Note: the PDK is modified. The flow below ran on ASAP7 with modified .lib files, in which the cells' delays, pin capacitances and power were randomly rescaled. The results are therefore not those of the original ASAP7. The other PDK files (.lef, .gds, wire RC) are unchanged.

### src/rtl/fpu_op_scheduler.sv
// Single-issue FP op scheduler: dispatches to add/mul/div/sqrt units, reserves writeback slots.
// Optional macro FPU_SCHED_CHECK_EN enables the sticky unit-latency mismatch flag on err.
module fpu_op_scheduler #(
  parameter int ADD_LAT  = 3,
  parameter int MUL_LAT  = 3,
  parameter int DIV_LAT  = 28,
  parameter int SQRT_LAT = 28,
  parameter int TAG_W    = 4
) (
  input  logic             clk,
  input  logic             rst,
  input  logic             req_valid,
  output logic             req_ready,
  input  logic [2:0]       req_op,
  input  logic [2:0]       req_mode,
  input  logic [31:0]      req_a,
  input  logic [31:0]      req_b,
  input  logic [TAG_W-1:0] req_tag,
  output logic [31:0]      unit_a,
  output logic [31:0]      unit_b,
  output logic [2:0]       unit_mode,
  output logic             unit_sub,
  output logic             add_valid,
  output logic             mul_valid,
  output logic             div_valid,
  output logic             sqrt_valid,
  input  logic [31:0]      add_y,
  input  logic [31:0]      mul_y,
  input  logic [31:0]      div_y,
  input  logic [31:0]      sqrt_y,
  input  logic             add_ready,
  input  logic             mul_ready,
  input  logic             div_ready,
  input  logic             sqrt_ready,
  output logic             rsp_valid,
  output logic [31:0]      rsp_y,
  output logic [TAG_W-1:0] rsp_tag,
  output logic             rsp_illegal,
  output logic             err
);

  localparam int MAX_AM = (ADD_LAT > MUL_LAT) ? ADD_LAT : MUL_LAT;
  localparam int MAX_DS = (DIV_LAT > SQRT_LAT) ? DIV_LAT : SQRT_LAT;
  localparam int MAXL_R = (MAX_AM > MAX_DS) ? MAX_AM : MAX_DS;
  localparam int MAXL   = (MAXL_R > 1) ? MAXL_R : 1;
  localparam int SW     = $clog2(MAXL + 1);

  localparam logic [2:0]  U_ADD  = 3'd0;
  localparam logic [2:0]  U_MUL  = 3'd1;
  localparam logic [2:0]  U_DIV  = 3'd2;
  localparam logic [2:0]  U_SQRT = 3'd3;
  localparam logic [2:0]  U_ILL  = 3'd4;
  localparam logic [31:0] QNAN   = 32'h7FC0_0000;

  function automatic logic [SW-1:0] lat_of(input logic [2:0] op);
    case (op)
      3'd0, 3'd1: lat_of = SW'(ADD_LAT);
      3'd2:       lat_of = SW'(MUL_LAT);
      3'd3:       lat_of = SW'(DIV_LAT);
      3'd4:       lat_of = SW'(SQRT_LAT);
      default:    lat_of = SW'(1);
    endcase
  endfunction

  function automatic logic [2:0] unit_of(input logic [2:0] op);
    case (op)
      3'd0, 3'd1: unit_of = U_ADD;
      3'd2:       unit_of = U_MUL;
      3'd3:       unit_of = U_DIV;
      3'd4:       unit_of = U_SQRT;
      default:    unit_of = U_ILL;
    endcase
  endfunction

  logic [MAXL:0]      slot_busy_q, slot_busy_d;
  logic [2:0]         slot_unit_q [MAXL+1];
  logic [2:0]         slot_unit_d [MAXL+1];
  logic [TAG_W-1:0]   slot_tag_q  [MAXL+1];
  logic [TAG_W-1:0]   slot_tag_d  [MAXL+1];
  logic               div_busy_q, div_busy_d;
  logic               sqrt_busy_q, sqrt_busy_d;
  logic               rsp_valid_q, rsp_valid_d;
  logic [31:0]        rsp_y_q, rsp_y_d;
  logic [TAG_W-1:0]   rsp_tag_q, rsp_tag_d;
  logic               rsp_illegal_q, rsp_illegal_d;

  logic [SW-1:0]      req_lat_s;
  logic [2:0]         req_unit_s;
  logic               slot_hit_s;
  logic               req_ready_s;
  logic               issue_s;

  // Acceptance: the writeback slot this op would land in must be free.
  always_comb begin
    req_lat_s  = lat_of(req_op);
    req_unit_s = unit_of(req_op);
    slot_hit_s = 1'b0;
    for (int k = 0; k <= MAXL; k++) begin
      slot_hit_s = slot_hit_s | (slot_busy_q[k] & (req_lat_s == SW'(k)));
    end
    req_ready_s = !slot_hit_s
                  && !((req_unit_s == U_DIV) && div_busy_q)
                  && !((req_unit_s == U_SQRT) && sqrt_busy_q);
    issue_s = req_valid && req_ready_s && rst;
  end

  assign req_ready  = req_ready_s;
  assign unit_a     = req_a;
  assign unit_b     = req_b;
  assign unit_mode  = req_mode;
  assign unit_sub   = (req_op == 3'd1);
  assign add_valid  = issue_s && (req_unit_s == U_ADD);
  assign mul_valid  = issue_s && (req_unit_s == U_MUL);
  assign div_valid  = issue_s && (req_unit_s == U_DIV);
  assign sqrt_valid = issue_s && (req_unit_s == U_SQRT);

  // The new entry lands one slot below LAT because the whole register shifts this same edge.
  always_comb begin
    for (int k = 0; k < MAXL; k++) begin
      if (issue_s && (req_lat_s == SW'(k + 1))) begin
        slot_busy_d[k] = 1'b1;
        slot_unit_d[k] = req_unit_s;
        slot_tag_d[k]  = req_tag;
      end else begin
        slot_busy_d[k] = slot_busy_q[k+1];
        slot_unit_d[k] = slot_unit_q[k+1];
        slot_tag_d[k]  = slot_tag_q[k+1];
      end
    end
    slot_busy_d[MAXL] = 1'b0;
    slot_unit_d[MAXL] = 3'd0;
    slot_tag_d[MAXL]  = {TAG_W{1'b0}};

    if (issue_s && (req_unit_s == U_DIV)) begin
      div_busy_d = 1'b1;
    end else if (slot_busy_q[1] && (slot_unit_q[1] == U_DIV)) begin
      div_busy_d = 1'b0;
    end else begin
      div_busy_d = div_busy_q;
    end

    if (issue_s && (req_unit_s == U_SQRT)) begin
      sqrt_busy_d = 1'b1;
    end else if (slot_busy_q[1] && (slot_unit_q[1] == U_SQRT)) begin
      sqrt_busy_d = 1'b0;
    end else begin
      sqrt_busy_d = sqrt_busy_q;
    end
  end

  // Slot 0 names the unit finishing this cycle; its y bus is captured into the response.
  always_comb begin
    if (slot_busy_q[0]) begin
      rsp_valid_d   = 1'b1;
      rsp_tag_d     = slot_tag_q[0];
      rsp_illegal_d = (slot_unit_q[0] == U_ILL);
      case (slot_unit_q[0])
        U_ADD:   rsp_y_d = add_y;
        U_MUL:   rsp_y_d = mul_y;
        U_DIV:   rsp_y_d = div_y;
        U_SQRT:  rsp_y_d = sqrt_y;
        default: rsp_y_d = QNAN;
      endcase
    end else begin
      rsp_valid_d   = 1'b0;
      rsp_tag_d     = {TAG_W{1'b0}};
      rsp_illegal_d = 1'b0;
      rsp_y_d       = 32'd0;
    end
  end

  // Reservation register and iterative-unit busy flags.
  always_ff @(posedge clk or negedge rst) begin
    if (!rst) begin
      slot_busy_q <= '0;
      for (int k = 0; k <= MAXL; k++) begin
        slot_unit_q[k] <= 3'd0;
        slot_tag_q[k]  <= {TAG_W{1'b0}};
      end
      div_busy_q  <= 1'b0;
      sqrt_busy_q <= 1'b0;
    end else begin
      slot_busy_q <= slot_busy_d;
      for (int k = 0; k <= MAXL; k++) begin
        slot_unit_q[k] <= slot_unit_d[k];
        slot_tag_q[k]  <= slot_tag_d[k];
      end
      div_busy_q  <= div_busy_d;
      sqrt_busy_q <= sqrt_busy_d;
    end
  end

  // Registered response port.
  always_ff @(posedge clk or negedge rst) begin
    if (!rst) begin
      rsp_valid_q   <= 1'b0;
      rsp_y_q       <= 32'd0;
      rsp_tag_q     <= {TAG_W{1'b0}};
      rsp_illegal_q <= 1'b0;
    end else begin
      rsp_valid_q   <= rsp_valid_d;
      rsp_y_q       <= rsp_y_d;
      rsp_tag_q     <= rsp_tag_d;
      rsp_illegal_q <= rsp_illegal_d;
    end
  end

  assign rsp_valid   = rsp_valid_q;
  assign rsp_y       = rsp_y_q;
  assign rsp_tag     = rsp_tag_q;
  assign rsp_illegal = rsp_illegal_q;

`ifdef FPU_SCHED_CHECK_EN
  logic [3:0] slot0_exp_s;
  logic       mismatch_s;
  logic       err_q, err_d;

  // Every unit pulse must line up with a slot-0 reservation for that unit, and vice versa.
  always_comb begin
    slot0_exp_s[0] = slot_busy_q[0] && (slot_unit_q[0] == U_ADD);
    slot0_exp_s[1] = slot_busy_q[0] && (slot_unit_q[0] == U_MUL);
    slot0_exp_s[2] = slot_busy_q[0] && (slot_unit_q[0] == U_DIV);
    slot0_exp_s[3] = slot_busy_q[0] && (slot_unit_q[0] == U_SQRT);
    mismatch_s = |(slot0_exp_s ^ {sqrt_ready, div_ready, mul_ready, add_ready});
    err_d      = err_q | mismatch_s;
  end

  // Sticky error flag.
  always_ff @(posedge clk or negedge rst) begin
    if (!rst) begin
      err_q <= 1'b0;
    end else begin
      err_q <= err_d;
    end
  end

  assign err = err_q;
`else
  logic unused_ready_s;
  assign unused_ready_s = ^{add_ready, mul_ready, div_ready, sqrt_ready};
  assign err = 1'b0;
`endif

endmodule

### config.mk
export PLATFORM = asap7
export DESIGN_NAME = fpu_op_scheduler
export DESIGN_NICKNAME = d
export VERILOG_FILES = /design/src/rtl/fpu_op_scheduler.sv
export SDC_FILE = /design/constraint.sdc
export NUM_CORES = 1
export LEC_CHECK = 0
export ABC_CLOCK_PERIOD_IN_PS = 301
export BC_NLDM_LIB_FILES = /design/modified/asap7sc7p5t_AO_RVT_FF_nldm_211120.lib /design/modified/asap7sc7p5t_INVBUF_RVT_FF_nldm_220122.lib /design/modified/asap7sc7p5t_OA_RVT_FF_nldm_211120.lib /design/modified/asap7sc7p5t_SIMPLE_RVT_FF_nldm_211120.lib /design/modified/asap7sc7p5t_SEQ_RVT_FF_nldm_220123.lib
export BUFFER_PORTS_ARGS = -buffer_cell BUFx4_ASAP7_75t_R
export CORE_UTILIZATION = 24
export CORNER = BC
export CTS_CLUSTER_SIZE = 8
export DETAILED_ROUTE_END_ITERATION = 8
export GPL_TIMING_DRIVEN = 1
export PLACE_DENSITY = 0.55
export SLEW_MARGIN = 10
export SYNTH_ARGS = -nofsm -noshare
export SYNTH_HDL_FRONTEND = slang
export SYNTH_SLANG_ARGS = --single-unit
### constraint.sdc
# times in ps, capacitances in fF
create_clock -name clk -period 301 [get_ports clk]
set_input_delay 15.05 -clock clk [delete_from_list [all_inputs] [get_ports clk]]
set_output_delay 15.05 -clock clk [all_outputs]
set_load 2 [all_outputs]
### asap7_excerpts/config.mk
# From asap7/config.mk (excerpt)
# A value set with ?= is a default, which the design's own settings replace.
export DONT_USE_CELLS          = *x1p*_ASAP7* *xp*_ASAP7*
export DONT_USE_CELLS          += SDF* ICG*
export IO_PLACER_H             ?= M4
export IO_PLACER_V             ?= M5
export PLACE_DENSITY ?= 0.60
export MIN_ROUTING_LAYER       ?= M2
export MIN_CLK_ROUTING_LAYER   ?= M4
export MAX_ROUTING_LAYER       ?= M7
### asap7_excerpts/tech.lef
# From asap7/lef/asap7_tech_1x_201209.lef (excerpt)
LAYER M2
  TYPE ROUTING ;
  DIRECTION HORIZONTAL ;
  WIDTH 0.018 ;
  PITCH 0.045 0.036 ;
END M2
LAYER M3
  TYPE ROUTING ;
  DIRECTION VERTICAL ;
  PITCH 0.036 ;
  WIDTH 0.018 ;
END M3
LAYER M4
  TYPE ROUTING ;
  DIRECTION HORIZONTAL ;
  PITCH 0.048 ;
  WIDTH 0.024 ;
END M4
LAYER M5
  TYPE ROUTING ;
  DIRECTION VERTICAL ;
  PITCH 0.048 ;
  WIDTH 0.024 ;
END M5
LAYER M6
  TYPE ROUTING ;
  DIRECTION HORIZONTAL ;
  PITCH 0.064 ;
  WIDTH 0.032 ;
END M6
LAYER M7
  TYPE ROUTING ;
  DIRECTION VERTICAL ;
  PITCH 0.064 ;
  WIDTH 0.032 ;
  TYPE ROUTING ;
  DIRECTION VERTICAL ;
END M7
# From asap7/lef/asap7sc7p5t_28_R_1x_220121a.lef (excerpt)
SITE asap7sc7p5t
  CLASS CORE ;
  SIZE 0.054 BY 0.270 ;
END asap7sc7p5t
### asap7_excerpts/setRC.tcl
# From asap7/setRC.tcl (excerpt)
# Resistance in kohm and capacitance in fF, per um of wire. Final timing uses extracted values instead.
set_layer_rc -layer M2 -resistance 4.62311E-02 -capacitance 1.84542E-01
set_layer_rc -layer M3 -resistance 3.63251E-02 -capacitance 1.53955E-01
set_layer_rc -layer M4 -resistance 2.03083E-02 -capacitance 1.89434E-01
set_layer_rc -layer M5 -resistance 1.93005E-02 -capacitance 1.71593E-01
set_layer_rc -layer M6 -resistance 1.18619E-02 -capacitance 1.76146E-01
set_layer_rc -layer M7 -resistance 1.25311E-02 -capacitance 1.47030E-01
set_wire_rc -signal -resistance 3.23151E-02 -capacitance 1.73323E-01
set_wire_rc -clock -resistance 5.13971E-02 -capacitance 1.44549E-01
### asap7_excerpts/modified/cells.lib
/* Modified .lib (not the original ASAP7 values) */
/* Excerpt of the modified library that the flow read. Cells: for some kinds of gate, the type with
   the most instances after synthesis of the first run. Some cells of the worst setup path after
   synthesis of the first run are included. Delay tables are given for some arcs of that path, cut
   to the rows and columns near its slews and loads. Of an arc's conditions, only those that set its
   delay on the path are kept. The other tables are samples, cut to their first index points. Units
   and nominal conditions, the same in each file, are given once. Everything else is left out. */
/* /design/modified/asap7sc7p5t_AO_RVT_FF_nldm_211120.lib (modified) */
library (asap7sc7p5t_AO_RVT_FF_nldm_211120) {
  delay_model : table_lookup;
  capacitive_load_unit (1,ff);
  leakage_power_unit : "1pW";
  time_unit : "1ps";
  voltage_unit : "1V";
  nom_voltage : 0.77;
  lu_table_template (delay_template_7x7_x1) {
    variable_1 : input_net_transition;
    variable_2 : total_output_net_capacitance;
  }
  cell (AO22x1_ASAP7_75t_R) {
    area : 0.13122;
    leakage_power () {
      value : 39.5327;
    }
    pin (Y) {
      direction : output;
      function : "(A1 * A2) + (B1 * B2)";
      max_capacitance : 46.08;
    }
    pin (A1) {
      direction : input;
      capacitance : 0.402667;
    }
    pin (A2) {
      direction : input;
      capacitance : 0.43756;
    }
    pin (B1) {
      direction : input;
      capacitance : 0.426301;
    }
    pin (B2) {
      direction : input;
      capacitance : 0.452145;
    }
  }
  cell (AO32x1_ASAP7_75t_R) {
    area : 0.11664;
    pin (Y) {
      direction : output;
      function : "(A1 * A2 * A3) + (B1 * B2)";
      max_capacitance : 46.08;
      timing () {
        related_pin : "B2";
        timing_sense : positive_unate;
        timing_type : combinational;
        when : "(A1 * A2 * !A3 * B1)";
        cell_fall (delay_template_7x7_x1) {
          index_1 ("10, 20, 40");
          index_2 ("1.44, 2.88");
          values ( \
            "36.5313, 42.5724", \
            "41.1175, 47.1883", \
            "49.7375, 56.0211" \
          );
        }
      }
    }
    pin (A1) {
      direction : input;
      capacitance : 0.539255;
    }
    pin (A2) {
      direction : input;
      capacitance : 0.455645;
    }
    pin (A3) {
      direction : input;
      capacitance : 0.501925;
    }
    pin (B1) {
      direction : input;
      capacitance : 0.471332;
    }
    pin (B2) {
      direction : input;
      capacitance : 0.429796;
    }
  }
}
/* /design/modified/asap7sc7p5t_INVBUF_RVT_FF_nldm_220122.lib (modified) */
library (asap7sc7p5t_INVBUF_RVT_FF_nldm_211120) {
  lu_table_template (delay_template_7x7_x1) {
    variable_1 : input_net_transition;
    variable_2 : total_output_net_capacitance;
  }
  power_lut_template (power_template_7x7_x1) {
    variable_1 : input_transition_time;
    variable_2 : total_output_net_capacitance;
  }
  cell (BUFx2_ASAP7_75t_R) {
    area : 0.0729;
    leakage_power () {
      value : 74.8016;
    }
    pin (Y) {
      direction : output;
      function : "A";
      max_capacitance : 92.16;
      internal_power () {
        related_pin : "A";
        rise_power (power_template_7x7_x1) {
          index_1 ("5, 10");
          index_2 ("1.44, 2.88, 5.76");
          values ( \
            "0.277128, 0.289774, 0.303197", \
            "0.268832, 0.279845, 0.292623" \
          );
        }
      }
    }
    pin (A) {
      direction : input;
      capacitance : 0.600124;
    }
  }
  cell (BUFx6f_ASAP7_75t_R) {
    area : 0.1458;
    pin (Y) {
      direction : output;
      function : "A";
      max_capacitance : 184.32;
      timing () {
        related_pin : "A";
        timing_sense : positive_unate;
        timing_type : combinational;
        cell_fall (delay_template_7x7_x1) {
          index_1 ("20, 40");
          index_2 ("2.88, 5.76, 11.52");
          values ( \
            "23.3457, 25.6803, 29.5289", \
            "29.6137, 32.0778, 36.1049" \
          );
        }
      }
    }
    pin (A) {
      direction : input;
      capacitance : 1.38649;
    }
  }
  cell (INVx1_ASAP7_75t_R) {
    area : 0.04374;
    leakage_power () {
      value : 21.8529;
    }
    pin (Y) {
      direction : output;
      function : "!A";
      max_capacitance : 46.08;
      timing () {
        related_pin : "A";
        timing_sense : negative_unate;
        timing_type : combinational;
        cell_rise (delay_template_7x7_x1) {
          index_1 ("20, 40, 80");
          index_2 ("1.44, 2.88, 5.76");
          values ( \
            "12.8256, 17.8425, 26.2825", \
            "17.0787, 23.7992, 33.9755", \
            "23.0771, 32.0357, 45.7357" \
          );
        }
      }
      internal_power () {
        related_pin : "A";
        rise_power (power_template_7x7_x1) {
          index_1 ("5, 10");
          index_2 ("0.72, 1.44");
          values ( \
            "0.221682, 0.228312", \
            "0.213442, 0.217432" \
          );
        }
      }
    }
    pin (A) {
      direction : input;
      capacitance : 0.827296;
    }
  }
}
/* /design/modified/asap7sc7p5t_OA_RVT_FF_nldm_211120.lib (modified) */
library (asap7sc7p5t_OA_RVT_FF_nldm_211120) {
  lu_table_template (delay_template_7x7_x1) {
    variable_1 : input_net_transition;
    variable_2 : total_output_net_capacitance;
  }
  cell (OA21x2_ASAP7_75t_R) {
    area : 0.10206;
    leakage_power () {
      value : 79.3233;
    }
    pin (Y) {
      direction : output;
      function : "(A1 * B) + (A2 * B)";
      max_capacitance : 92.16;
      timing () {
        related_pin : "A1";
        timing_sense : positive_unate;
        timing_type : combinational;
        cell_rise (delay_template_7x7_x1) {
          index_1 ("5, 10");
          index_2 ("1.44, 2.88, 5.76");
          values ( \
            "20.9875, 24.3833, 30.1999", \
            "22.9486, 26.3452, 32.1573" \
          );
        }
      }
    }
    pin (A1) {
      direction : input;
      capacitance : 0.612173;
    }
    pin (A2) {
      direction : input;
      capacitance : 0.642005;
    }
    pin (B) {
      direction : input;
      capacitance : 0.629958;
    }
  }
}
/* /design/modified/asap7sc7p5t_SIMPLE_RVT_FF_nldm_211120.lib (modified) */
library (asap7sc7p5t_SIMPLE_RVT_FF_nldm_250407) {
  lu_table_template (delay_template_7x7) {
    variable_1 : input_net_transition;
    variable_2 : total_output_net_capacitance;
  }
  cell (AND2x2_ASAP7_75t_R) {
    area : 0.08748;
    cell_leakage_power : 42.0392;
    leakage_power () {
      value : 42.0392;
    }
    pin (Y) {
      direction : output;
      function : "(A * B)";
      max_capacitance : 92.16;
      timing () {
        related_pin : "A";
        timing_sense : positive_unate;
        timing_type : combinational;
        cell_rise (delay_template_7x7) {
          index_1 ("5, 10");
          index_2 ("1.44, 2.88");
          values ( \
            "18.6179, 21.8059", \
            "19.8606, 23.0455" \
          );
        }
      }
    }
    pin (A) {
      direction : input;
      capacitance : 0.72953;
    }
    pin (B) {
      direction : input;
      capacitance : 0.744344;
    }
  }
  cell (NAND2x1_ASAP7_75t_R) {
    area : 0.08748;
    cell_leakage_power : 40.8928;
    leakage_power () {
      value : 40.8928;
    }
    pin (Y) {
      direction : output;
      function : "(!A) + (!B)";
      max_capacitance : 46.08;
      timing () {
        related_pin : "A";
        timing_sense : negative_unate;
        timing_type : combinational;
        cell_rise (delay_template_7x7) {
          index_1 ("5, 10, 20");
          index_2 ("0.72, 1.44, 2.88");
          values ( \
            "11.012, 13.8552, 19.382", \
            "13.3395, 16.1996, 21.7641", \
            "17.4579, 20.8611, 26.6449" \
          );
        }
      }
    }
    pin (A) {
      direction : input;
      capacitance : 1.06819;
    }
    pin (B) {
      direction : input;
      capacitance : 1.06974;
    }
  }
  cell (NOR2x1_ASAP7_75t_R) {
    area : 0.08748;
    cell_leakage_power : 31.1936;
    leakage_power () {
      value : 31.1936;
    }
    pin (Y) {
      direction : output;
      function : "(!A * !B)";
      max_capacitance : 46.08;
      timing () {
        related_pin : "B";
        timing_sense : negative_unate;
        timing_type : combinational;
        cell_fall (delay_template_7x7) {
          index_1 ("10, 20, 40, 80");
          index_2 ("0.72, 1.44");
          values ( \
            "12.414, 15.8766", \
            "15.418, 19.9964", \
            "19.4534, 25.4046", \
            "24.7917, 32.6216" \
          );
        }
      }
    }
    pin (A) {
      direction : input;
      capacitance : 1.1766;
    }
    pin (B) {
      direction : input;
      capacitance : 1.19253;
    }
  }
  cell (OR3x1_ASAP7_75t_R) {
    area : 0.08748;
    cell_leakage_power : 58.2454;
    leakage_power () {
      value : 58.2454;
    }
    pin (Y) {
      direction : output;
      function : "(A) + (B) + (C)";
      max_capacitance : 46.08;
    }
    pin (A) {
      direction : input;
      capacitance : 0.784434;
    }
    pin (B) {
      direction : input;
      capacitance : 0.735824;
    }
    pin (C) {
      direction : input;
      capacitance : 0.775522;
    }
  }
  cell (OR4x1_ASAP7_75t_R) {
    area : 0.10206;
    pin (Y) {
      direction : output;
      function : "(A) + (B) + (C) + (D)";
      max_capacitance : 46.08;
      timing () {
        related_pin : "C";
        timing_sense : positive_unate;
        timing_type : combinational;
        cell_fall (delay_template_7x7) {
          index_1 ("20, 40, 80");
          index_2 ("0.72, 1.44");
          values ( \
            "42.0605, 46.4161", \
            "46.5828, 51.103", \
            "53.6438, 58.2815" \
          );
        }
      }
    }
    pin (A) {
      direction : input;
      capacitance : 0.788316;
    }
    pin (B) {
      direction : input;
      capacitance : 0.736374;
    }
    pin (C) {
      direction : input;
      capacitance : 0.734801;
    }
    pin (D) {
      direction : input;
      capacitance : 0.756532;
    }
  }
  cell (TIEHIx1_ASAP7_75t_R) {
    area : 0.04374;
    cell_leakage_power : 0.735119;
    leakage_power () {
      value : 0.735119;
    }
    pin (H) {
      direction : output;
      function : "1";
    }
  }
}
/* /design/modified/asap7sc7p5t_SEQ_RVT_FF_nldm_220123.lib (modified) */
library (asap7sc7p5t_SEQ_RVT_FF_nldm_220123) {
  lu_table_template (delay_template_7x7) {
    variable_1 : input_net_transition;
    variable_2 : total_output_net_capacitance;
  }
  power_lut_template (passive_power_template_7x1) {
    variable_1 : input_transition_time;
  }
  cell (DFFASRHQNx1_ASAP7_75t_R) {
    area : 0.37908;
    leakage_power () {
      value : 129.656;
    }
    pin (QN) {
      direction : output;
      function : "IQN";
      max_capacitance : 46.08;
      timing () {
        related_pin : "CLK";
        timing_sense : non_unate;
        timing_type : rising_edge;
        cell_rise (delay_template_7x7) {
          index_1 ("5, 10");
          index_2 ("1.44, 2.88");
          values ( \
            "47.7614, 54.6404", \
            "49.5612, 56.4434" \
          );
        }
      }
    }
    pin (CLK) {
      direction : input;
      capacitance : 0.467931;
      internal_power () {
        when : "(!D * !RESETN * !SETN * !QN)";
        rise_power (passive_power_template_7x1) {
          index_1 ("5, 10");
          values ( \
            "0.418125, 0.412075" \
          );
        }
      }
    }
    pin (D) {
      direction : input;
      capacitance : 0.579789;
    }
    pin (RESETN) {
      direction : input;
      capacitance : 0.746705;
    }
    pin (SETN) {
      direction : input;
      capacitance : 1.08295;
    }
    ff (IQN,IQNN) {
      clear : "!SETN";
      clocked_on : "CLK";
      next_state : "!D";
      preset : "!RESETN";
    }
  }
}
The following results are with the modified .lib, not the original.
== Cells and area after synthesis of the first run, for the excerpt's cell types ==
{| class="wikitable"
|+ Cells by type
! cell !! count !! area (µm²)
|-
| DFFASRHQNx1 || 212 || 80.365
|-
| INVx1 || 207 || 9.054
|-
| BUFx2 || 86 || 6.269
|-
| AND2x2 || 39 || 3.412
|-
| AO22x1 || 27 || 3.543
|-
| OA21x2 || 14 || 1.429
|-
| NAND2x1 || 8 || 0.700
|-
| NOR2x1 || 7 || 0.612
|-
| OR3x1 || 6 || 0.525
|-
| BUFx6f || 2 || 0.292
|-
| OR4x1 || 2 || 0.204
|-
| AO32x1 || 1 || 0.117
|-
| TIEHIx1 || 1 || 0.044
|-
| types not in the excerpt (14) || 73 || 9.215
|-
| total || 685 || 115.780
|}

== Cell delays on the worst setup path before layout of the first run ==
No wires, ideal clock.

* Path kind: register -> output
* Launch clock arrival: 0.0 ps

{| class="wikitable"
|+ Arc by arc
! cell !! pins !! edges !! input slew (ps) !! output load (fF) !! cell delay (ps)
|-
| DFFASRHQNx1 || CLK->QN || rise->rise || 0.0 || 2.02 || 48.7
|-
| NOR2x1 || B->Y || rise->fall || 26.0 || 0.42 || 14.6
|-
| AO32x1 || B2->Y || fall->fall || 18.8 || 2.83 || 46.4
|-
| OR4x1 || C->Y || fall->fall || 27.2 || 1.38 || 47.8
|-
| BUFx6f || A->Y || fall->fall || 20.6 || 11.43 || 29.7
|-
| OR4x1 || D->Y || fall->fall || 19.0 || 2.19 || 50.1
|-
| INVx1 || A->Y || fall->rise || 26.4 || 2.00 || 16.4
|}

* Data arrival time: 253.6 ps
* Required time: 286.0 ps
* Path slack: 32.3 ps

The following results are with the modified .lib, not the original.
==> results of run 1 <==
## cell usage after synthesis (all sizes together)
master / count / area, sq um
OAI21: 2 / 0.233
OR3: 6 / 0.525
OA21: 14 / 1.43
NAND2: 8 / 0.700
TIELO: 1 / 0.0437
TIEHI: 1 / 0.0437
AO222: 23 / 4.02
INV: 207 / 9.05
OR5: 1 / 0.117
OR4: 2 / 0.204
AND4: 2 / 0.204
AO221: 4 / 0.583
DFFASRHQN: 212 / 80.4
AO32: 1 / 0.117
NOR2: 10 / 1.05
AO21: 21 / 1.84
AND5: 1 / 0.117
AND3: 6 / 0.525
AND2: 43 / 3.99
NOR3: 1 / 0.160
AO22: 27 / 3.54
OR2: 2 / 0.175
BUF: 90 / 6.74
## worst max-delay path by stage
stage | slack (ps) | start | to | depth (start not counted)
floorplan | 32 | slot_unit_q[76] | mul_valid | 6
global placement | 15 | req_op[0] | mul_valid | 7
detailed placement | 12 | req_op[0] | mul_valid | 7
CTS | -85 | slot_unit_q[76] | mul_valid | 6
global route | -97 | slot_unit_q[76] | mul_valid | 6
finish | -81 | slot_unit_q[76] | mul_valid | 6
## flip-flops by register name, summed over array words and instances (netlist names)
signal and cells:
rsp_illegal 1, rsp_y 32, rsp_valid 1, slot_tag_q 112
slot_unit_q 35, sqrt_busy_q 1, rsp_tag 4, div_busy_q 1
slot_busy_q 25
## area by class of cell
cell class / instances / area, sq um
Inverter: 207 / 9.05
Clock inverter: 2 / 0.612
Tap cell: 162 / 4.72
Multi-Input combinational cell: 174 / 19.6
Timing Repair Buffer: 443 / 38.2
Fill cell: 2133 / 308
Sequential cell: 212 / 80.4
Tie cell: 213 / 9.32
Clock buffer: 30 / 9.19
## per-layer routing
metal | part of all wire [%] | global-route usage, %
M2 | 39 | 12.4
M3 | 45 | 10.1
M4 | 10 | 1.74
M5 | 5.2 | 1.68
M6 | 0.55 | 0.394
M7 | 0 | 0
## placed cells by master (no fill, tap or decap), types with 2 or more instances in the layout
cell,instances
NOR2x2,3
BUFx8,3
OR3x1,6
BUFx2,241
AO21x1,21
OAI21x1,2
AND2x4,5
BUFx6f,6
DFFASRHQNx1,212
AO222x2,23
AO22x1,27
NOR2x1,7
AND2x2,38
TIEHIx1,212
OA21x2,14
OR2x2,2
AND3x1,6
BUFx4,176
BUFx16f,27
BUFx3,17
AO221x1,4
BUFx4f,3
INVx1,207
NAND2x1,8
OR4x1,2
AND4x1,2
## worst max-delay path: stages (launching register included)
cell	delay [ps]
DFFASRHQNx1	53
NOR2x1	16
AO32x1	40
OR4x1	49
OR4x1	53
INVx1	18
BUFx4f	23
## per-stage QoR
stage | hold WS (ps) | setup TNS (ps) | std cells
after floorplan | -4.90 | 0 | 896
after global placement | 18.5 | 0 | 1163
after detailed placement | 18.5 | 0 | 1163
after CTS | 0.0175 | -319 | 1440
after global routing | 0.335 | -368 | 1443
final | 1.80 | -302 | 1443
## cell families after synthesis
group / synth area share, %
buffers and inverters: 13.6
AOI/OAI and AO/OA: 10.2
and+or+nand+nor: 6.71
other: 0.0756
DFF: 69.4
## report_power, final
group	switching, W	total, W	internal [W]
Sequential	0.0000141	0.000840	0.000826
Clock	0.000458	0.00159	0.00113
Combinational	0.000135	0.000365	0.000230
Total	0.000607	0.00280	0.00219
## timing repair
| action | in CTS | in global routing |
|---|---|---|
| hold endpoints to repair | 262 | 2 |
| setup endpoints to repair | 5 | 21 |
| hold buffers | 239 | 2 |
| pin swaps | 4 | 2 |
| setup buffers | 6 | 3 |
| resized for setup | 8 | 3 |
==> results.md, run 1 <==
- M4 routed WL: roughly 260 microns
- Worst hold path type: in -> reg
- Min Tclk post-route: between 300 and 400 ps
- Critical Path Start Type: flop
- Post-place setup slack: between 10 and 15 ps
- Final Hold Vio Count: 0
- Hold path endpoint: rsp_y[2]
- Yosys cell types: 27
- TritonCTS clock tree: done
- Routed vias/inst: between 5 and 6
- Routed vias: approximately 8000
- Yosys warning total: 1
- CTS Buffer Depth: 3
- Hold path depth: 5
- Max-slew violations: 0
- # port buffers: 181
- Final Power: about 0.0028 W
- Setup Viol. Count Final: 5
- First-pass DRT Iterations: 3
- R2r setup slk: between 7 and 8 ps
- Nets@finish: roughly 1500
- Fmax: 2620 MHz
- Drt first-iter violations: 249
- Max Cap Viol: 0
- Failing checks: negative setup slack
- Number of global-route vias before repair: around 7700
- Gpl congestion: ~0.53
- Clock Latency Late Sink: 114 ps
- Worst r2r path cells: 6
- Layout cell share with drive strength beyond 1: between 40% and 50%
- Yosys reg bits: 212
- Die Wd: 24.0 microns
- Worst-path fanout max: 3
- WL M2: 996 microns
- Post-synthesis cell count: 685
- H-tree depth: 1
- Unrepaired setup endpoints after global routing: yes
- Cell Area, Synth: about 120 sq um
- Gr usage total: roughly 5.3%
- Num CTS Buffers: 30
- Routed length per instance: roughly 1.8 microns
- Synthesis-to-layout area growth: 47.8%
- LEAKAGE: around 57 nW
- ANT cells: 0
- Placeable Area: 479 sq um
- Clk root buf: BUFx8
- Terminus of the critical flop-to-flop path: rsp_y[13]
- First-pass GRT wire length: approximately 4.0 mm
- Worst hold start: div_y[2]
- Mean Syn Cell Area: 0.169 sq um
- Layout Utilization: around 36%
- Status: complete, but fails checks
- Final period util: 127%
- Post-DP Area: about 140 sq um
- Post-synthesis sequential area ratio: between 60 and 70%
- Critical Path RT: around 290 ps
- RR Startpoint: slot_unit_q[85]
- Max VDD drop: 0.00819 V
- Max_slew headroom: 24.4%
- CP Capture Type: output port
- M3 wire len: 1.14 mm
- Sinks on Clock Net: 212
- Initial core utilization: between 20% and 30%
- DP Wirelength: 1.65 mm
- Largest net degree at the start of global routing: 97
- Clk slew on worst S/H paths: 13 ps
- Std-Cell Rows: between 80 and 90
- Setup Skew: between 10 and 15 ps
- Slew @ Worst Pin: about 240 ps
- Pwr/cell area: 16400 nW/um^2
- DRC: 0
- Num ports: approximately 320
- Final worst slack: -81.0 ps
- Critical path arrival: ~370 ps
- Path type of the worst setup path: reg -> out
- Post-Route WL: ~2.5 mm
- Design Area, Final: between 150 and 200 sq um
- Die ar.: about 570 sq um
- Remaining antenna violation count: 0
- Gr ovfl total: 0
- Die height: around 24 microns
No activity file was read; power rests on OpenSTA's default activity.
==> run 2, diff against run 1 <==
ABC_AREA = 1   (was unset)
CELL_PAD_IN_SITES_DETAIL_PLACEMENT = 1   (was unset)
CELL_PAD_IN_SITES_GLOBAL_PLACEMENT = 1   (was unset)
CORE_UTILIZATION = 27   (was 24)
PLACE_DENSITY = 0.68   (was 0.55)
The following results are with the modified .lib, not the original.
==> results.md, run 2 <==
- Yosys cell types: 26 (-3.7%)
- Max-slew violations: 0 (unchanged)
- Post-synthesis sequential area ratio: 68.9% (-0.55 points)
- Largest area contributor in the netlist: DFFASRHQNx1
- Std-Cell Rows: 76 (-6.2%)
- Failing checks: negative setup slack
- Min Hold Slack: 5.39 ps (+3.59 ps)
- Max_slew headroom: 23.3% (-1.1 points)
- Setup Skew: 9.79 ps (-3.89 ps)
- Yosys reg bits: 212 (unchanged)
- Drt first-iter violations: 256 (+2.8%)
- Synthesis-to-layout area growth: 49.5%
- Cell Area, Synth: 117 sq um (+0.81%)
- Largest net degree at the start of global routing: 107 (+10%)
- Final period util: 109% (-18 points)
- Gpl congestion: 0.533 (+0.41%)
- Unrepaired setup endpoints after global routing: yes
- Worst hold path type: in -> reg
- Final Hold Vio Count: 0 (unchanged)
- Sinks on Clock Net: 212 (unchanged)
- Nets@finish: 1606 (+7.8%)
- CP Capture Type: output port
- Routed length per instance: 2.12 microns (+20%)
- R2r setup slk: -6 ps (-14 ps)
- Largest cells by area after synthesis: DFFASRHQNx1 (69%), INVx1 (9.0%), BUFx2 (5.5%), AO32x1 (5.5%), OAI21x1 (4.2%)
- Post-DP Area: 143 sq um (-0.18%)
- Critical Path RT: 286 ps (about the same)
- Worst-path fanout max: 4 (+1)
- Fmax: 3040 MHz (+16%)
- Layout cell share with drive strength beyond 1: 42.6% (-1.1 points)
- Post-synthesis cell count: 707 (+3.2%)
- Yosys warning total: 1 (unchanged)
- RR Startpoint: slot_unit_q[86]
- Slew @ Worst Pin: 245 ps (+3.46 ps)
- Gr ovfl total: 0 (unchanged)
- Most frequent cells in the layout: BUFx2 (348), INVx1 (240), DFFASRHQNx1 (212), TIEHIx1 (212), BUFx4 (179)
- Async SR Flop Fraction: 100% (unchanged)
- ANT cells: 0 (unchanged)
- Placeable Area: 426 sq um (-11%)
- Setup Viol. Count Final: 7 (+2)
- Max VDD drop: 0.00425 V (-48%)
- Int Pwr: 0.00159 W (-28%)
- Post-route setup TNS: -115 ps (+187 ps)
- Gr usage total: 6.60% (+1.3 points)
- Share of the synthesized area in the top cell type: 68.9% (-0.55 points)
- Remaining antenna violation count: 0 (unchanged)
- H-tree depth: 1 (unchanged)
- Path type of the worst setup path: reg -> out
- Num ports: 321 (unchanged)
- Final worst slack: -27.6 ps (+53.4 ps)
- Share of power burned in the clock network: 42.5% (-14 points)
- Critical path arrival: 314 ps (-53 ps)
- Fillcell total: 2579 (+21%)
- Die height: 22.8 microns (-4.9%)
- First-pass DRT Iterations: 5 (+2)
- Largest register by flop count: slot_tag_q
- Critical Path Start Type: flop
- Top post-synthesis cells by count: INVx1 (241), DFFASRHQNx1 (212), BUFx2 (88)
- Design Area, Final: 174 sq um (+2.0%)
- Combinational share of power: 18.4% (+5.3 points)
- Most used DFF post-synth: DFFASRHQNx1
- Commonest non-fill, non-tap cell in the layout: BUFx2
- Pwr/cell area: 12000 nW/um^2 (-26%)
- Number of global-route vias before repair: 8223 (+6.4%)
- Terminus of the critical flop-to-flop path: rsp_y[4]
- Status: complete, but fails checks
- DP Wirelength: 1.62 mm (-2.1%)
- Post-Route WL: 3.28 mm (+29%)
- Initial core utilization: 27.4% (+3.3 points)
- TritonCTS clock tree: done
- Max reg flops: 112 (unchanged)
- Sw Share: 24.5% (+2.8 points)
- Worst r2r path cells: 7 (+1)
- LEAKAGE: 57.4 nW (+0.81%)
- Num CTS Buffers: 30 (unchanged)
- Final Power: 0.00210 W (-25%)
- Sequential power share: 39.1% (+9.1 points)
- Clock Latency Late Sink: 116 ps (+2 ps)
- Mean Syn Cell Area: 0.165 sq um (-2.3%)
- Min Tclk post-route: 329 ps (-53.4 ps)
- Routed vias/inst: 5.85 (+5.7%)
- Critical Path End: sqrt_valid
- DRC: 0 (unchanged)
- First-pass GRT wire length: 4.38 mm (+9.5%)
- CTS Buffer Depth: 3 (unchanged)
- # port buffers: 181 (unchanged)
- Clk slew on worst S/H paths: 16 ps (+4 ps)
- Die Wd: 22.8 microns (-4.9%)
- Routed vias: 9057 (+13%)
- Most common cell in the synthesized netlist: INVx1
- Max Cap Viol: 0 (unchanged)
- Critical path origin: sqrt_busy_q
- Die ar.: 519 sq um (-9.5%)
- Clk root buf: BUFx4
- Switching Power: 0.000516 W (-15%)
run 2: power groups by stage:
stage / sequential (W) / clock, W / combinational, W
5_1_grt: 0.000821 / 0.000948 / 0.000402
2_1_floorplan: 0.000839 / 0 / 0.000152
3_5_place_dp: 0.000842 / 0 / 0.000247
3_3_place_gp: 0.000841 / 0 / 0.000245
4_1_cts: 0.000820 / 0.000911 / 0.000335
6_report: 0.000821 / 0.000894 / 0.000387
run 2: logic make-up after synthesis:
kind of cell / count (synthesis) / share of synthesized area [%]
buffers and inverters: 336 / 15.2
and+or+nand+nor: 33 / 3.07
DFF: 212 / 68.9
AOI/OAI and AO/OA: 124 / 12.8
other: 2 / 0.0750
run 2: worst min path at each step:
stage	from	to	cells after the start
6_report	add_y[9]	rsp_y[9]	7
5_1_grt	add_y[31]	rsp_y[31]	7
4_1_cts	mul_y[22]	rsp_y[22]	3
3_5_place_dp	rst	slot_busy_q[17]	1
3_3_place_gp	rst	slot_busy_q[19]	1
2_1_floorplan	rst	div_busy_q	0
run 2: per-layer routing:
layer / track usage [%] / wire (microns) / part of all wire (%) / vias to the layer above
M3: 13.0 / 1550 / 47 / 631
M7: 0 / 0 / 0 / -
M1: - / - / - / 3219
M4: 2.82 / 413 / 13 / 208
M6: 0.790 / 31 / 0.95 / 0
M5: 1.77 / 187 / 5.7 / 68
M2: 14.5 / 1090 / 33 / 4931
run 2: area by class of cell:
class                           count  area [sq um]  share of cell area (%)
Clock buffer                       30          5.03                    2.88
Sequential cell                   212          80.4                    46.1
Multi-Input combinational cell    157          18.7                    10.7
Clock inverter                      2         0.379                   0.217
Timing Repair Buffer              541          45.6                    26.2
Tap cell                          152          4.43                    2.54
Inverter                          242          10.6                    6.09
Tie cell                          213          9.32                    5.34
run 2: what timing repair did:
item / 4_1_cts / 5_1_grt
setup endpoints to repair: 5 / 18
hold buffers: 241 / 107
resized for setup: 10 / 5
setup buffers: 3 / 0
hold endpoints to repair: 265 / 31
pin swaps: 3 / 1
run 2: critical path, stage by stage (launching register included):
cell and delay (ps):
DFFASRHQNx1 55, INVx1 15, NAND3x1 13, AND2x2 29, NAND3x2 28, NOR2x2 29
BUFx6f 27
run 2: stage by stage:
stage / util, % / instances / setup slack (ps)
floorplan: - / 918 / 85.3
finish: 41.0 / 1549 / -27.6
global route: 41.0 / 1549 / -41.0
CTS: 39.1 / 1441 / -29.1
global placement: 33.5 / 1165 / 31.1
detailed placement: 33.5 / 1165 / 29.9
==> run 3, diff against run 2 <==
GPL_TIMING_DRIVEN = 0   (was 1)
SETUP_SLACK_MARGIN = 10.0   (was unset)
The following results are with the modified .lib, not the original.
==> results.md, run 3 (synthesized netlist as in run 2, its figures left out) <==
- Layout Utilization: 43.6% (+2.6 points)
- First-pass DRT Iterations: 3 (-2)
- Status: complete, but fails checks
- Die ar.: 519 sq um (unchanged)
- Gr ovfl total: 0 (unchanged)
- Fmax: 3000 MHz (-1.5%)
- R2r setup slk: 12 ps (+17 ps)
- Failing checks: negative setup slack
- Final period util: 111% (+1.6 points)
- TritonCTS clock tree: done
- Critical Path Start Type: flop
- Nets@finish: 1719 (+7.0%)
- Setup Viol. Count Final: 5 (-2)
- Worst Path Buf+Inv: 3 (+1)
- Max-slew violations: 0 (unchanged)
- Most frequent cells in the layout: BUFx2 (376), BUFx4 (243), INVx1 (240)
- Final worst slack: -32.5 ps (-4.87 ps)
- Final Power: 0.00216 W (+3.0%)
- LEAKAGE: 66.1 nW (+15%)
- Worst-path fanout max: 2 (-2)
- Placed cell count: 1318 (+13%)
- Max Cap Viol: 0 (unchanged)
- Post-Route WL: 3.52 mm (+7.4%)
- Layout cell share with drive strength beyond 1: 47.1% (+4.5 points)
- CP top delay family: simple AND/OR/NAND/NOR gates
- DP Wirelength: 2.03 mm (+26%)
- DRC: 0 (unchanged)
- Num CTS Buffers: 30 (unchanged)
- Clk root buf: BUFx4
- Initial core utilization: 27.4% (unchanged)
- Clock Latency Late Sink: 114 ps (-2 ps)
- M3 wire len: 1.71 mm (+10%)
- Commonest non-fill, non-tap cell in the layout: BUFx2
- Remaining antenna violation count: 0 (unchanged)
- H-tree depth: 1 (unchanged)
- Setup Skew: 8.48 ps (-1.32 ps)
- Path type of the worst setup path: reg -> out
- Max reg flops: 112 (unchanged)
- Routed vias: 9635 (+6.4%)
- Routed length per instance: 2.12 microns (+0.11%)
- Gpl congestion: 0.545 (+2.3%)
- Max_slew headroom: 41.5% (+18 points)
- Die Wd: 22.8 microns (unchanged)
- Max VDD drop: 0.00378 V (-11%)
- Std-Cell Rows: 76 (unchanged)
- CP Capture Type: output port
- ANT cells: 0 (unchanged)
- Slew @ Worst Pin: 187 ps (-58.1 ps)
- Critical Path RT: 286 ps (about the same)
- Unrepaired setup endpoints after global routing: yes
- WL M2: 1.17 mm (+7.4%)
- Die height: 22.8 microns (unchanged)
- Non-Filler Instances: 1662 (+7.3%)
- Crit-path cells: INVx1 -> NAND3x1 -> AND2x2 -> BUFx3 -> AND2x4 -> AND4x1 -> BUFx4f
- CP peak stage delay: 52 ps (-3 ps)
- Clk slew on worst S/H paths: 16 ps (about the same)
- Number of global-route vias before repair: 9412 (+14%)
- # port buffers: 246 (+36%)
- Gr usage total: 7.53% (+0.93 points)
- Final Hold Vio Count: 0 (unchanged)
- Drt first-iter violations: 270 (+5.5%)
- Synthesis-to-layout area growth: 59.0%
- Pwr/cell area: 11700 nW/um^2 (-3.1%)
- Min Tclk post-route: 333 ps (+4.87 ps)
- Fillcell total: 2686 (+4.1%)
- First-pass GRT wire length: 5.02 mm (+15%)
- Worst hold path type: in -> reg
- M4 routed WL: 415 microns (+0.48%)
- Largest net degree at the start of global routing: 78 (-27%)
- Placeable Area: 426 sq um (unchanged)
- Num ports: 321 (unchanged)
- Slowest cell on crit path: DFFASRHQNx1
- Critical path arrival: 318 ps (+5 ps)
- Largest register by flop count: slot_tag_q
- Sinks on Clock Net: 212 (unchanged)
- Routed vias/inst: 5.80 (-0.85%)
- CTS Buffer Depth: 3 (unchanged)
-- run 3: area by class of cell --
| cell class | count | area [sq um] | area share [%] |
|---|---|---|---|
| buffer | 94 | 7.23 | 3.90 |
| tap | 152 | 4.43 | 2.39 |
| timing repair buffer | 560 | 49.4 | 26.6 |
| multi-input combinational | 157 | 18.8 | 10.2 |
| inverter | 242 | 10.6 | 5.73 |
| clock buffer | 30 | 5.03 | 2.71 |
| clock inverter | 2 | 0.379 | 0.204 |
| sequential | 212 | 80.4 | 43.3 |
| tie | 213 | 9.32 | 5.02 |
-- run 3: power by group --
part           leakage, nW  switching (W)  total, W  internal [W]
logic                 47.7       0.000176  0.000450      0.000274
registers             14.6      0.0000113  0.000820      0.000808
clock network         3.82       0.000348  0.000895      0.000547
-- run 3: per-stage QoR --
stage	area [sq um]	worst slack [ps]	TNS (ps)	hold WS, ps
floorplan	126	85.3	0	-4.90
global placement	155	-158	-2838	37.1
detailed placement	156	-36.4	-87.3	36.6
CTS	183	-38.1	-128	-16.0
global route	186	-48.7	-211	0.418
finish	186	-32.5	-137	5.52
-- run 3: routing by layer --
layer	vias to the layer above	track usage (%)	share of wire (%)
M1	3444	-	-
M2	5252	16.7	33
M3	714	15.2	49
M4	225	2.54	12
M5	0	2.56	6.2
M6	0	0	0
M7	-	0	0
-- run 3: worst register-to-register path: cells and delay by family, from the launching register on --
family | cells | stage delay [ps]
compound gates | 1 | 25
simple gates | 4 | 91
flops | 1 | 52
buf+inv | 5 | 100
-- run 3: what timing repair did --
action | CTS | global route
hold buffers | 272 | 29
setup buffers | 7 | 5
endpoints found under the setup margin | 5 | 33
pin swaps | 4 | 8
hold endpoints to repair | 266 | 19
-- run 3: final timing paths --
path                                 from         endpoint  depth (start not counted)
max in group asynchronous             rst  slot_tag_q[109]                          6
min in group asynchronous             rst   slot_tag_q[19]                          5
min                             req_op[1]  slot_tag_q[113]                          7
max reg2reg                    div_busy_q  slot_tag_q[114]                         10
min reg2reg                slot_tag_q[55]   slot_tag_q[59]                          1
max                            div_busy_q        add_valid                          7
